[config.mk]
export PLATFORM = asap7
export DESIGN_NAME = joypad_event_queue
export DESIGN_NICKNAME = d
export VERILOG_FILES = /design/src/rtl/joypad_event_queue.sv
export SDC_FILE = /design/constraint.sdc
export NUM_CORES = 1
export LEC_CHECK = 0
export ABC_AREA = 1
export BUFFER_PORTS_ARGS = -buffer_cell BUFx2_ASAP7_75t_R
export CORE_UTILIZATION = 60
export CORNER = TC
export CTS_CLUSTER_DIAMETER = 10
export DETAILED_ROUTE_END_ITERATION = 10
export PLACE_DENSITY = 0.8
export SLEW_MARGIN = 5
export SYNTH_ARGS = -nofsm -noshare
export SYNTH_HDL_FRONTEND = slang
export SYNTH_SLANG_ARGS = --single-unit
[constraint.sdc]
# times in ps, capacitances in fF
create_clock -name clk -period 420 [get_ports clk]
set_clock_uncertainty 5 [all_clocks]
set_input_delay 63 -clock clk [delete_from_list [all_inputs] [get_ports clk]]
set_output_delay 63 -clock clk [all_outputs]
set_load 1 [all_outputs]
[src/rtl/joypad_event_queue.sv]
// Debounces the 12-bit joypad button vector on each latch strobe and queues
// every debounced press/release as a 5-bit {pressed, index} event in a small FIFO.
module joypad_event_queue #(
    parameter int DEBOUNCE = 2,
    parameter int ADDR_W   = 3
) (
    input  logic              clk,
    input  logic              res,
    input  logic              latch,
    input  logic [11:0]       button_data,
    input  logic              clr_ovf,
    input  logic              ev_ready,
    output logic              ev_valid,
    output logic [4:0]        ev_data,
    output logic [11:0]       buttons,
    output logic [ADDR_W:0]   ev_count,
    output logic              overflow
);

    localparam int              DEPTH    = 2**ADDR_W;
    localparam logic [3:0]      CNT_MAX  = 4'(DEBOUNCE - 1);
    localparam logic [ADDR_W:0] FULL_CNT = (ADDR_W+1)'(DEPTH);

    typedef enum logic {S_IDLE, S_SCAN} state_t;

    logic                    r_latch;
    logic                    w_strobe;
    logic [11:0]             r_buttons;
    logic [11:0][3:0]        r_cnt;
    logic [11:0]             r_pend;
    logic [11:0]             w_pend_nxt;
    logic [11:0]             w_flip;

    state_t                  r_state, w_state_nxt;
    logic [3:0]              r_idx, w_idx_nxt;
    logic                    w_push;
    logic [4:0]              w_push_data;

    logic [4:0]              r_mem [DEPTH];
    logic [ADDR_W-1:0]       r_wr_ptr, r_rd_ptr;
    logic [ADDR_W:0]         r_count;
    logic                    r_ovf;
    logic                    w_pop, w_full, w_accept, w_drop;

    assign w_strobe = latch & ~r_latch;

    always_ff @(posedge clk or negedge res) begin
        if (!res) r_latch <= 1'b0;
        else      r_latch <= latch;
    end

    // A button flips only after DEBOUNCE consecutive differing samples.
    always_comb begin
        w_flip = '0;
        for (int i = 0; i < 12; i++)
            w_flip[i] = w_strobe && (button_data[i] != r_buttons[i]) && (r_cnt[i] == CNT_MAX);
    end

    always_ff @(posedge clk or negedge res) begin
        if (!res) begin
            r_buttons <= '0;
            r_cnt     <= '0;
        end else if (w_strobe) begin
            for (int i = 0; i < 12; i++) begin
                if (button_data[i] == r_buttons[i]) begin
                    r_cnt[i] <= 4'd0;
                end else if (w_flip[i]) begin
                    r_buttons[i] <= button_data[i];
                    r_cnt[i]     <= 4'd0;
                end else begin
                    r_cnt[i] <= r_cnt[i] + 4'd1;
                end
            end
        end
    end

    // Clear the scanned bit first so a same-cycle flip keeps it pending.
    always_comb begin
        w_pend_nxt = r_pend;
        if (w_push) w_pend_nxt[r_idx] = 1'b0;
        w_pend_nxt = w_pend_nxt | w_flip;
    end

    always_ff @(posedge clk or negedge res) begin
        if (!res) r_pend <= '0;
        else      r_pend <= w_pend_nxt;
    end

    always_comb begin
        w_state_nxt = r_state;
        w_idx_nxt   = r_idx;
        case (r_state)
            S_IDLE: begin
                if (|r_pend) begin
                    w_state_nxt = S_SCAN;
                    w_idx_nxt   = 4'd0;
                end
            end
            S_SCAN: begin
                if (r_idx == 4'd11) begin
                    w_state_nxt = S_IDLE;
                    w_idx_nxt   = 4'd0;
                end else begin
                    w_idx_nxt = r_idx + 4'd1;
                end
            end
            default: begin
                w_state_nxt = S_IDLE;
                w_idx_nxt   = 4'd0;
            end
        endcase
    end

    always_ff @(posedge clk or negedge res) begin
        if (!res) begin
            r_state <= S_IDLE;
            r_idx   <= 4'd0;
        end else begin
            r_state <= w_state_nxt;
            r_idx   <= w_idx_nxt;
        end
    end

    assign w_push      = (r_state == S_SCAN) && r_pend[r_idx];
    assign w_push_data = {r_buttons[r_idx], r_idx};

    // A full FIFO still accepts a push when the head is popped the same cycle.
    assign w_pop    = ev_valid & ev_ready;
    assign w_full   = (r_count == FULL_CNT);
    assign w_accept = w_push & (~w_full | w_pop);
    assign w_drop   = w_push & ~w_accept;

    always_ff @(posedge clk) begin
        if (w_accept) r_mem[r_wr_ptr] <= w_push_data;
    end

    always_ff @(posedge clk or negedge res) begin
        if (!res) begin
            r_wr_ptr <= '0;
            r_rd_ptr <= '0;
            r_count  <= '0;
            r_ovf    <= 1'b0;
        end else begin
            if (w_accept) r_wr_ptr <= r_wr_ptr + 1'b1;
            if (w_pop)    r_rd_ptr <= r_rd_ptr + 1'b1;
            case ({w_accept, w_pop})
                2'b10:   r_count <= r_count + 1'b1;
                2'b01:   r_count <= r_count - 1'b1;
                default: r_count <= r_count;
            endcase
            if (w_drop)       r_ovf <= 1'b1;
            else if (clr_ovf) r_ovf <= 1'b0;
        end
    end

    assign ev_valid = (r_count != '0);
    assign ev_data  = ev_valid ? r_mem[r_rd_ptr] : 5'd0;
    assign buttons  = r_buttons;
    assign ev_count = r_count;
    assign overflow = r_ovf;

endmodule
== After elaboration in Yosys (flattened, before gate mapping) ==
Memory sizes are Yosys's and may differ from the RTL's.
Cells that the tools add are included.
Storage, ports and cells
  register bits: 89
  bits in writable memories: 40
  input port bits: 17
  memories: 1
Memories
  r_mem: words 8, bits a word 5, read ports 1, clocked after memory_dff 0, wr ports 1, line 39  | logic [4:0] r_mem [DEPTH];
Cells by class
  add/subtract/negate cells: 17
  magnitude comparators: 2
  eq/ne operators: 41
  mux-type cells: 43
  bitwise logic cells: 24
  reduce and logical (&&, ||, !) cells: 42
Operator list (count)
  4-bit 2-to-1 mux: 26
  4-bit by 1-bit adder with 4-bit output (second input constant): 14
  4-bit by 1-bit == test with 1-bit output (second input constant): 12
  3-bit AND reduction: 12
  1-bit logical AND: 26
  1-bit inverter: 16
  4-bit case mux with 2 select lines: 2
  12-bit AND: 1
  1-bit == test: 12
  12-bit 2-to-1 mux: 1
  1-bit inequality test: 12
  12-bit inverter: 1
  12-bit OR: 1
  12-bit OR reduction: 1
  1-bit 2-to-1 mux: 9
  1-bit binary-select mux with 4-bit select: 2
  4-bit == test (second input constant): 2
  3-bit by 1-bit adder with 3-bit output (second input constant): 2
  4-bit by 5-bit < comparator with 1-bit output (second input constant): 1
  5-bit 2-to-1 mux: 1
  1-bit AND: 4
  1-bit demux with 4-bit select: 1
  4-bit by 1-bit >= comparator with 1-bit output (second input constant): 1
  2-bit nonzero test: 2
  other kinds (7): 7

== Longest topological paths before layout ==
Gate-level depths: netlist (run 1).
  depth after elaboration: 8
  mapped depth: 13
  mapped depth without buffers: 12

== Worst setup path before layout (run 1) ==
OpenSTA, ideal clock, no wires.
  path type: reg-to-reg
  start: reg r_idx[0]
  end: reg r_count[2] (netlist: ev_count[2])
  setup time: 28.4 ps
  arrival: 327.8 ps
  setup slack: 58.8 ps
  cell stages (with the launch flop): 14
  cell sequence: DFFASRHQNx1 -> INVx2 -> BUFx4f -> NOR2x1 -> OAI21x1 -> AOI21x1 -> NOR2x1 -> AOI21x1 -> NOR2x1 -> FAx1 -> XOR2x2 -> NOR2x1 -> OAI22x1 -> OAI21x1
Between the ends
  word-level cells in the longest chain between the ends: 6
  elaborated cells on any way between the ends: 8
Ends and longest elaborated chain
  from (decl): line 35  | logic [3:0] r_idx, w_idx_nxt;
  from (signal assigned): line 120  | r_idx <= w_idx_nxt;
  1-bit binary-select mux with 4-bit select *: line 124  | assign w_push = (r_state == S_SCAN) && r_pend[r_idx];
  1-bit 2-to-1 mux (not written as such) *: line 124
  1-bit logical AND *: line 124
  1-bit AND *: line 130  | assign w_accept = w_push & (~w_full | w_pop);
  2-bit by 1-bit == test with 1-bit output / 2-bit == test (equally long branches): line 146  | case ({w_accept, w_pop})
  4-bit case mux with 2 select lines / 2-bit nonzero test (equally long branches)
  to (signal assigned): line 147  | 2'b10: r_count <= r_count + 1'b1;
  to (signal assigned): line 148  | 2'b01: r_count <= r_count - 1'b1;
  to (signal assigned): line 149  | default: r_count <= r_count;
  to (decl): line 41  | logic [ADDR_W:0] r_count;
Mark *: on every way between the ends. The rest lies on a longest branch, timed or not. The select of a mux whose other input is x is not followed.
A chain may end at the register's enable or synchronous reset.

== Worst setup path after layout (run 1) ==
  start: reg r_rd_ptr[0]
  end: out ev_data[0]
Between the ends
  word-level cells in the longest chain between the ends: 2
Ends and longest elaborated chain
  from (decl): line 40  | logic [ADDR_W-1:0] r_wr_ptr, r_rd_ptr;
  from (signal assigned): line 145  | if (w_pop) r_rd_ptr <= r_rd_ptr + 1'b1;
  memory read 8 x 5 bit
  5-bit 2-to-1 mux: line 157  | assign ev_data = ev_valid ? r_mem[r_rd_ptr] : 5'd0;
  to (decl): line 14  | output logic [4:0] ev_data,
Every way passes these cells.

==> impl_metrics.py, run 1 <==
metrics = {
    "timing": {
        "finalHoldViolCount": 0,
        "report.final.slew_viol_count": 0,
        "fmax_ghz": 2.47,
        "tightestPinTransition_ps": 137,
        "worst_hold_slack_ps": 11.7,
        "slew_headroom_pct": 57.3,
        "min_period_over_period_pct": 96.4,
        "setup_viol": 0,
        "totalNegativeSetupSlack_ps": 0,
        "period_needed_ps": 405,
        "unrepaired_setup_endpoints_after_global_routing": "no",
    },
    "detailed_routing": {
        "initialDrtViolationCount": 161,
        "num_vias": 7369,
        "vias_per_cell": 7.15,
        "wl_mm": 2.01,
        "routedWlPerCell_um": 1.94,
        "dr.pass1.iters": 5,
        "final_ant_viol_nets": 0,
        "post-route-drc-count": 0,
    },
    "grt": {
        "grt_pass1_vias": 6795,
        "grt_pass1_wl_mm": 3.23,
        "largest_net_degree_at_the_start_of_global_routing": 70,
        "globalRoute.totalOverflow": 0,
        "grt_util_all_layers_pct": 11.0,
    },
    "cts": {
        "count_of_h_tree_levels_built_during_cts": 4,
        "numClockSinks": 129,
        "worst_skew_pair.late_latency_ps": 85,
        "clk_path_buf_depth": 2,
        "cts.reportedPaths.clkPinSlew_ps": 14,
        "clock_tree_from_tritoncts": "built",
        "cts_made_buffers": 17,
        "root_buffer": "BUFx4_ASAP7_75t_R",
    },
    "place": {
        "dp.final_hpwl_mm": 1.48,
        "numPortBuffers": 39,
        "gpl.final_weighted_congestion": 0.617,
        "detailed_place.area_sq_um": 112,
    },
    "synth": {
        "async_flop_share_pct": 69.0,
        "post-synth-top-area-fraction_pct": 32.7,
        "synth_area_sq_um": 103,
        "synth.largest_area_cell": "DFFASRHQNx1_ASAP7_75t_R",
        "seq_area_frac_synth_pct": 43.9,
        "synthesis_stage_register_bit_count": 129,
        "yosys-top-cells-area": "DFFASRHQNx1_ASAP7_75t_R, DFFHQNx1_ASAP7_75t_R, NAND2x1_ASAP7_75t_R, INVx1_ASAP7_75t_R, AND3x1_ASAP7_75t_R",
        "syn-mean-instance-area_sq_um": 0.134,
        "postSynthCellCount": 771,
        "yosys_warnings": 1,
        "synthFlopType": "DFFASRHQNx1_ASAP7_75t_R",
        "synth.lib_cells_used.distinct": 36,
    },
    "floorplan": {
        "start_util_pct": 61.0,
        "core-area_sq_um": 169,
        "dieHeight_um": 15.1,
        "core.rowCount": 48,
        "design.die.area_sq_um": 229,
        "fp.dieW_um": 15.1,
        "ios": 40,
    },
    "pwr": {
        "power_report.internal_total_mw": 1.32,
        "p_leak_nw": 81.3,
        "power_switching_uw": 868,
        "p_sw_share_pct": 39.7,
        "p_seq_share_pct": 34.8,
        "vdd_drop_max_uv": 5380,
        "clkPwrFrac_pct": 17.4,
        "power.share.combinational_pct": 47.7,
        "power-per-cell-area_nw_per_um2": 18500,
    },
    "critical_path": {
        "worst_setup_path_startpoint": "r_rd_ptr[0]",
        "worstSetupEndpointType": "output port",
        "worstPathArrival_ps": 337,
        "maximum_fanout_along_the_worst_path": 12,
        "rr_startpoint": "r_idx[0]",
        "critical_path.startpoint_type": "flip-flop",
        "worstPathRequired_ps": 352,
        "critical_path_class": "flip-flop to output port",
        "r2r_slack_ps": 27,
    },
    "min_path": {
        "hold_start": "latch",
        "hold_crit_path_type": "input pin to flip-flop",
    },
    "job": {
        "cap_violations": 0,
    },
    "cells_and_area": {
        "area.growth.synth_to_final_pct": 14.5,
        "antenna_cells": 0,
        "final_layout_size_suffix_gt1_share_pct": 22.5,
        "final_cell_area_sq_um": 118,
        "fin_nets": 940,
        "fillers": 829,
    },
    "outcome": {
        "outcome": "completed",
    },
}
## cells by family (layout without fill, tap and decap cells)
| kind of cell | after synthesis | in the layout | synth area share [%] |
|---|---|---|---|
| other | 1 | 89 | 0.0423 |
| buffers and inverters | 156 | 232 | 7.87 |
| XOR/XNOR | 31 | 31 | 4.81 |
| AO/OA/AOI/OAI | 181 | 181 | 18.9 |
| flip-flops | 129 | 129 | 43.9 |
| AND/OR/NAND/NOR | 272 | 272 | 24.2 |
| adder cells (fa/ha/maj) | 1 | 1 | 0.198 |
## worst paths after layout
kind	to	depth (start not counted)
setup / recovery	ev_data[0]	7
hold / removal	r_latch	2
setup reg to reg	ev_count[2]	12
hold reg to reg	r_mem[2][1]	1
max in group asynchronous	r_cnt[26]	3
min in group asynchronous	r_cnt[1]	3
## final cells by class
cell class	instances	area [sq um]	area share [%]
multi-input cells	485	49.7	42.0
flip-flops and latches	129	45.4	38.4
inverters	131	5.88	4.97
repair buffers	69	5.37	4.54
clock buffers	30	5.06	4.28
tie cells	89	3.89	3.29
well taps	96	2.80	2.37
clock inverters	2	0.160	0.136
## through the flow
stage          setup slack (ps)  utilization [%]  instances  power, mW
2_1_floorplan              58.8                -        859       1.64
6_report                   15.2             69.8       1031       2.19
3_3_place_gp               36.2             66.0        981       1.77
5_1_grt                    1.05             69.8       1031       2.26
3_5_place_dp               28.2             66.0        981       1.80
4_1_cts                   0.573             69.7       1029       2.18
## Yosys cell counts, drive strengths merged, types with 13 or more instances
master     instances
DFFHQN            40
AO21              58
BUF               25
NAND2             75
DFFASRHQN         89
INV              131
XOR2              16
XNOR2             15
OAI21             35
AND5              13
NOR2              63
AOI21             14
OA21              27
AO32              14
OR3               23
AND2              22
AND3              59
## flip-flops by register name (all words and copies together), names as in the netlist, 3 cells and up
| name | count |
|---|---|
| r_wr_ptr | 3 |
| r_rd_ptr | 3 |
| r_cnt | 48 |
| ev_count | 4 |
| r_idx | 4 |
| r_mem | 40 |
| buttons | 12 |
| r_pend | 12 |
## power groups by stage
| stage | registers [mW] | logic, mW | clock network (mW) |
|---|---|---|---|
| 2_1_floorplan | 0.738 | 0.905 | 0 |
| 3_3_place_gp | 0.764 | 1.01 | 0 |
| 3_5_place_dp | 0.769 | 1.03 | 0 |
| 4_1_cts | 0.761 | 1.03 | 0.383 |
| 5_1_grt | 0.771 | 1.09 | 0.395 |
| 6_report | 0.761 | 1.04 | 0.381 |
## layout by cell type (no fill, tap or decap), types with 2 or more instances in the layout
cell,instances
OAI21x1_ASAP7_75t_R,35
INVx2_ASAP7_75t_R,5
OAI22x1_ASAP7_75t_R,11
NAND3x1_ASAP7_75t_R,2
DFFASRHQNx1_ASAP7_75t_R,89
AND4x1_ASAP7_75t_R,3
INVx1_ASAP7_75t_R,124
BUFx8_ASAP7_75t_R,2
OA21x2_ASAP7_75t_R,27
INVx3_ASAP7_75t_R,2
NAND2x1_ASAP7_75t_R,72
AO32x1_ASAP7_75t_R,14
AND3x1_ASAP7_75t_R,59
OR3x1_ASAP7_75t_R,23
BUFx4_ASAP7_75t_R,3
BUFx10_ASAP7_75t_R,18
BUFx4f_ASAP7_75t_R,5
XNOR2x2_ASAP7_75t_R,15
AND2x2_ASAP7_75t_R,22
NOR2x1_ASAP7_75t_R,57
NAND2x2_ASAP7_75t_R,3
INVx4_ASAP7_75t_R,2
BUFx6f_ASAP7_75t_R,2
AO22x1_ASAP7_75t_R,11
OA211x2_ASAP7_75t_R,10
DFFHQNx1_ASAP7_75t_R,40
TIEHIx1_ASAP7_75t_R,89
AND5x1_ASAP7_75t_R,13
XOR2x2_ASAP7_75t_R,16
NOR2x2_ASAP7_75t_R,6
OR2x2_ASAP7_75t_R,3
BUFx3_ASAP7_75t_R,13
BUFx2_ASAP7_75t_R,56
OR4x1_ASAP7_75t_R,9
AOI21x1_ASAP7_75t_R,14
AO21x1_ASAP7_75t_R,58
## routing by layer
| metal | up-vias | global-route usage [%] | wire length [um] |
|---|---|---|---|
| M7 | - | 0 | 0 |
| M6 | 0 | 0 | 0 |
| M5 | 0 | 2.33 | 34 |
| M4 | 56 | 3.07 | 187 |
| M3 | 453 | 24.1 | 1110 |
| M2 | 4093 | 23.7 | 678 |
| M1 | 2767 | - | - |
## critical path, stage by stage, from the launching register on
cell	delay, ps
DFFASRHQNx1_ASAP7_75t_R	63
INVx2_ASAP7_75t_R	27
BUFx3_ASAP7_75t_R	37
OR3x1_ASAP7_75t_R	30
OA211x2_ASAP7_75t_R	37
NAND2x1_ASAP7_75t_R	12
AND3x1_ASAP7_75t_R	25
BUFx2_ASAP7_75t_R	20
## timing repair
item,in CTS,in global routing
endpoints found under the setup margin,5,5
gates resized for setup,1,0
hold endpoints to repair,33,0
setup buffers,0,2
hold buffers,16,0
Note: power is estimated with default switching activity, not from simulation.
==> run 2: changes to the inputs <==
BUFFER_PORTS_ARGS = -buffer_cell BUFx4_ASAP7_75t_R   (was -buffer_cell BUFx2_ASAP7_75t_R)
==> impl_metrics.py, run 2 (same netlist as run 1, synthesis figures left out) <==
metrics = {
    "cells_and_area": {
        "largestRegisters": "r_cnt x48, r_mem x40",
        "fillers": 835,
        "final_layout_size_suffix_gt1_share_pct": 22.0,
        "most_common_cell_after_layout_fill_and_taps_aside": "INVx1_ASAP7_75t_R",
        "fin_nets": 935,
        "largest_register_ff_count": 48,
        "registers.top_by_ff_count": "r_cnt",
        "layout_common_cells": "INVx1_ASAP7_75t_R, DFFASRHQNx1_ASAP7_75t_R, TIEHIx1_ASAP7_75t_R",
        "area.growth.synth_to_final_pct": 15.3,
        "antenna_cells": 0,
    },
    "critical_path": {
        "r2r_slack_ps": 37,
        "critical_path.slowest_cell": "DFFASRHQNx1_ASAP7_75t_R",
        "worstSetupEndpointType": "output port",
        "critical_path.startpoint_type": "flip-flop",
        "worstPathArrival_ps": 338,
        "cp.buffers_inverters": 3,
        "worstPathRequired_ps": 352,
        "maximum_fanout_along_the_worst_path": 12,
        "timing.critical_path.slowest_cell_delay_ps": 67,
        "critPathTopFamily": "buffers and inverters",
        "critical_path_class": "flip-flop to output port",
        "cp_cell_sequence": "INVx3, BUFx4f, OR3x1, OA211x2, NAND2x1, AND3x1, BUFx4",
    },
    "grt": {
        "grt_pass1_wl_mm": 3.25,
        "largest_net_degree_at_the_start_of_global_routing": 78,
        "grt_pass1_vias": 6883,
        "globalRoute.totalOverflow": 0,
        "grt_util_all_layers_pct": 11.0,
    },
    "detailed_routing": {
        "routed-wl-m4_um": 180,
        "dr.pass1.iters": 4,
        "routedWlPerCell_um": 1.94,
        "final_ant_viol_nets": 0,
        "route.layer.m2.wl_um": 683,
        "num_vias": 7177,
        "post-route-drc-count": 0,
        "initialDrtViolationCount": 112,
        "wl_mm": 1.99,
        "detailroute.wirelength.m3_mm": 1.10,
        "vias_per_cell": 7.00,
    },
    "floorplan": {
        "ios": 40,
        "core-area_sq_um": 169,
        "dieHeight_um": 15.1,
        "start_util_pct": 61.0,
        "design.die.area_sq_um": 229,
        "fp.dieW_um": 15.1,
        "core.rowCount": 48,
    },
    "cts": {
        "worst_skew_pair.late_latency_ps": 84,
        "count_of_h_tree_levels_built_during_cts": 4,
        "cts_made_buffers": 17,
        "clk_path_buf_depth": 2,
        "cts.reportedPaths.clkPinSlew_ps": 15,
        "clock_tree_from_tritoncts": "built",
        "cts_setup_buffers": 0,
        "numClockSinks": 129,
        "root_buffer": "BUFx4_ASAP7_75t_R",
    },
    "pwr": {
        "power_switching_uw": 874,
        "p_sw_share_pct": 39.4,
        "power.share.combinational_pct": 48.2,
        "power_report.internal_total_mw": 1.35,
        "p_seq_share_pct": 34.4,
        "power-per-cell-area_nw_per_um2": 18600,
        "clkPwrFrac_pct": 17.4,
        "p_leak_nw": 83.3,
        "vdd_drop_max_uv": 5260,
    },
    "timing": {
        "fmax_ghz": 2.46,
        "unrepaired_setup_endpoints_after_global_routing": "no",
        "slew_headroom_pct": 24.4,
        "min_period_over_period_pct": 96.7,
        "report.final.slew_viol_count": 0,
        "finalHoldViolCount": 0,
        "totalNegativeSetupSlack_ps": 0,
        "tightestPinTransition_ps": 242,
        "worst_hold_slack_ps": 3.86,
        "setup_viol": 0,
        "period_needed_ps": 406,
    },
    "outcome": {
        "outcome": "completed",
    },
    "place": {
        "numPortBuffers": 39,
        "gpl.final_weighted_congestion": 0.614,
        "dp.final_hpwl_mm": 1.49,
    },
    "min_path": {
        "hold_crit_path_type": "input pin to flip-flop",
    },
    "job": {
        "cap_violations": 0,
    },
}
## run 2: changes by cell type in the layout (fill, tap and decap cells not counted), sizes merged
| cell | delta |
|---|---|
| BUF | -9 |
| INV | +4 |
## run 2: path summary, 6_finish.rpt
check                       startpoint     endpoint  depth (start not counted)
max                        r_rd_ptr[0]   ev_data[2]                          7
min                            clr_ovf     overflow                          3
max reg2reg                   r_idx[0]  r_mem[5][1]                         11
min reg2reg                r_mem[2][2]  r_mem[2][2]                          1
max in group asynchronous          res    r_pend[1]                          3
min in group asynchronous          res  ev_count[3]                          2
## run 2: layer usage
metal	track usage (%)	part of all wire, %	up-vias
M4	3.07	9.0	38
M5	2.16	1.6	0
M2	23.1	34	3974
M1	-	-	2757
M7	0	0	-
M6	0	0	0
M3	24.6	55	408
## run 2: tightest hold or removal path: stages
cell and delay [ps]:
BUFx2_ASAP7_75t_R 13, BUFx4_ASAP7_75t_R 22, OAI22x1_ASAP7_75t_R 8
## run 2: timing repair
action,4_1_cts,5_1_grt
resized for setup,1,2
hold buffers,2,9
endpoints found under the setup margin,5,5
endpoints found under the hold margin,2,17
## run 2: stage by stage
stage	setup WS [ps]	power, mW	utilization, %	cells	instance area, sq um
after floorplan	58.8	1.64	-	859	107
after global placement	50.4	1.81	66.7	983	113
after detailed placement	44.2	1.83	66.7	983	113
after CTS	5.62	2.22	69.9	1017	118
after global routing	1.32	2.29	70.4	1026	119
final	13.8	2.22	70.4	1026	119
## run 2: power groups by stage
stage / Combinational (mW) / Sequential [mW] / Clock (mW)
final: 1.07 / 0.764 / 0.386
after global routing: 1.12 / 0.774 / 0.401
after CTS: 1.07 / 0.762 / 0.389
after detailed placement: 1.06 / 0.769 / 0
after global placement: 1.04 / 0.763 / 0
after floorplan: 0.905 / 0.738 / 0
## run 2: layout make-up
type	count	area [sq um]	area share, %
Clock inverter	6	0.481	0.404
Sequential cell	129	45.4	38.1
Inverter	131	5.89	4.94
Tie cell	89	3.89	3.27
Multi-Input combinational cell	485	49.7	41.7
Clock buffer	26	4.86	4.07
Timing Repair Buffer	64	6.09	5.12
Tap cell	96	2.80	2.35
==> run 3: changes to the inputs <==
RECOVER_POWER = 50   (was default)
SLEW_MARGIN = default   (was 5)
==> impl_metrics.py, run 3 (same netlist as run 1, synthesis figures left out) <==
metrics = {
    "outcome": {
        "outcome": "finished, violations left",
        "violations": "max-slew violations",
    },
    "job": {
        "cap_violations": 0,
    },
    "floorplan": {
        "core-area_sq_um": 169,
        "fp.dieW_um": 15.1,
        "ios": 40,
        "dieHeight_um": 15.1,
        "start_util_pct": 61.0,
        "core.rowCount": 48,
        "design.die.area_sq_um": 229,
    },
    "critical_path": {
        "maximum_fanout_along_the_worst_path": 12,
        "r2r_slack_ps": 21,
        "cp_cell_sequence": "INVx3, BUFx4f, OR3x1, OA211x2, NAND2x1, AND3x1, BUFx4",
        "cp.buffers_inverters": 3,
        "critPathTopFamily": "buffers and inverters",
        "worst_r2r_endpoint": "r_mem[5][1]",
        "worstPathRequired_ps": 352,
        "rr_startpoint": "r_idx[0]",
        "timing.reg2reg.worst_path_depth": 11,
        "critical_path_class": "flip-flop to output port",
        "critical_path.startpoint_type": "flip-flop",
        "timing.critical_path.slowest_cell_delay_ps": 67,
        "critical_path.slowest_cell": "DFFASRHQNx1_ASAP7_75t_R",
        "worstSetupEndpointType": "output port",
        "cp.depth": 7,
        "worstPathArrival_ps": 338,
    },
    "detailed_routing": {
        "initialDrtViolationCount": 122,
        "dr.pass1.iters": 4,
        "final_ant_viol_nets": 0,
        "wl_mm": 1.99,
        "num_vias": 7172,
        "routedWlPerCell_um": 1.94,
        "vias_per_cell": 6.99,
        "post-route-drc-count": 0,
    },
    "timing": {
        "unrepaired_setup_endpoints_after_global_routing": "no",
        "period_needed_ps": 406,
        "setup_viol": 0,
        "report.final.slew_viol_count": 78,
        "finalHoldViolCount": 0,
        "slew_headroom_pct": -18.4,
        "totalNegativeSetupSlack_ps": 0,
        "setup_ws_final_ps": 13.9,
        "fmax_ghz": 2.46,
        "tightestPinTransition_ps": 379,
        "min_period_over_period_pct": 96.7,
    },
    "min_path": {
        "hold_crit_path_type": "input pin to flip-flop",
        "hold_start": "clr_ovf",
        "whs_path_depth": 3,
        "min_to": "overflow",
    },
    "grt": {
        "grt_util_all_layers_pct": 11.0,
        "gr-usage-m2_pct": 23.1,
        "grt_pass1_vias": 6883,
        "grt_util_m3_pct": 24.6,
        "largest_net_degree_at_the_start_of_global_routing": 78,
        "grt_most_used_layer": "M3",
        "globalRoute.totalOverflow": 0,
        "gr-usage-m4_pct": 3.07,
        "grt_pass1_wl_mm": 3.25,
    },
    "cts": {
        "clock_tree_from_tritoncts": "built",
        "root_buffer": "BUFx4_ASAP7_75t_R",
        "cts.reportedPaths.clkPinSlew_ps": 15,
        "cts_made_buffers": 17,
        "count_of_h_tree_levels_built_during_cts": 4,
        "worst_skew_pair.late_latency_ps": 84,
        "numClockSinks": 129,
        "clk_path_buf_depth": 2,
    },
    "place": {
        "numPortBuffers": 39,
        "gpl.final_weighted_congestion": 0.614,
        "place_ws_ps": 44.2,
        "dp.final_hpwl_mm": 1.49,
    },
    "cells_and_area": {
        "largest_register_ff_count": 48,
        "antenna_cells": 0,
        "fin_nets": 935,
        "fillers": 840,
        "largestRegisters": "r_cnt x48, r_mem x40",
        "final_layout_size_suffix_gt1_share_pct": 22.0,
        "most_common_cell_after_layout_fill_and_taps_aside": "INVx1_ASAP7_75t_R",
        "registers.top_by_ff_count": "r_cnt",
        "area.growth.synth_to_final_pct": 15.1,
        "layout_common_cells": "INVx1_ASAP7_75t_R, DFFASRHQNx1_ASAP7_75t_R, TIEHIx1_ASAP7_75t_R",
    },
    "pwr": {
        "vdd_drop_max_uv": 5260,
        "p_leak_nw": 82.9,
        "power-per-cell-area_nw_per_um2": 18700,
    },
}
## run 3: changes by cell type in the layout (fill, tap and decap cells not counted)
cell                previous run  this run
BUFx2_ASAP7_75t_R             13        20
BUFx3_ASAP7_75t_R             12         8
BUFx4_ASAP7_75t_R             40        38
BUFx6f_ASAP7_75t_R             1         0
## run 3: repair_timing
action	CTS	global route
hold buffers	2	9
setup endpoints to repair	5	5
endpoints found under the hold margin	2	17
gates resized for setup	1	2
setup buffers	0	0
pin swaps	0	0
## run 3: power by group
part	switching (mW)	total, mW	internal (mW)
registers	0.163	0.764	0.600
clock network	0.146	0.386	0.240
logic	0.565	1.07	0.505
total	0.874	2.22	1.34
## run 3: tightest hold or removal path: stages
cell and delay, ps:
BUFx2_ASAP7_75t_R 13, BUFx4_ASAP7_75t_R 22, OAI22x1_ASAP7_75t_R 8
## run 3: worst max-delay path by stage
stage | from | end | slack (ps)
CTS | r_rd_ptr[0] | ev_data[0] | 6
floorplan | r_idx[0] | ev_count[2] | 59
finish | r_rd_ptr[0] | ev_data[2] | 14
global route | r_rd_ptr[0] | ev_data[0] | 1
detailed placement | r_idx[0] | r_mem[5][1] | 44
global placement | r_idx[3] | r_mem[7][4] | 50
## run 3: area by class of cell
| class | count | area, sq um | area share [%] |
|---|---|---|---|
| Clock buffer | 26 | 4.86 | 4.08 |
| Tie cell | 89 | 3.89 | 3.27 |
| Sequential cell | 129 | 45.4 | 38.2 |
| Inverter | 131 | 5.89 | 4.95 |
| Timing Repair Buffer | 64 | 5.90 | 4.96 |
| Clock inverter | 6 | 0.481 | 0.404 |
| Multi-Input combinational cell | 485 | 49.7 | 41.8 |
| Tap cell | 96 | 2.80 | 2.35 |
## run 3: through the flow
stage                     cells  instance area [sq um]  util, %  power (mW)  hold slack, ps
final                      1026                    119     70.2        2.22            3.95
after CTS                  1017                    118     69.9        2.22            1.08
after floorplan             859                    107        -        1.64            36.8
after global routing       1026                    119     70.2        2.29           0.528
after global placement      983                    113     66.7        1.81            45.9
after detailed placement    983                    113     66.7        1.83            46.7
## run 3: layer usage
metal	wire length [um]	vias to the layer above
M4	181	38
M2	682	3968
M6	0	0
M7	0	-
M1	-	2757
M5	32	0
M3	1090	409
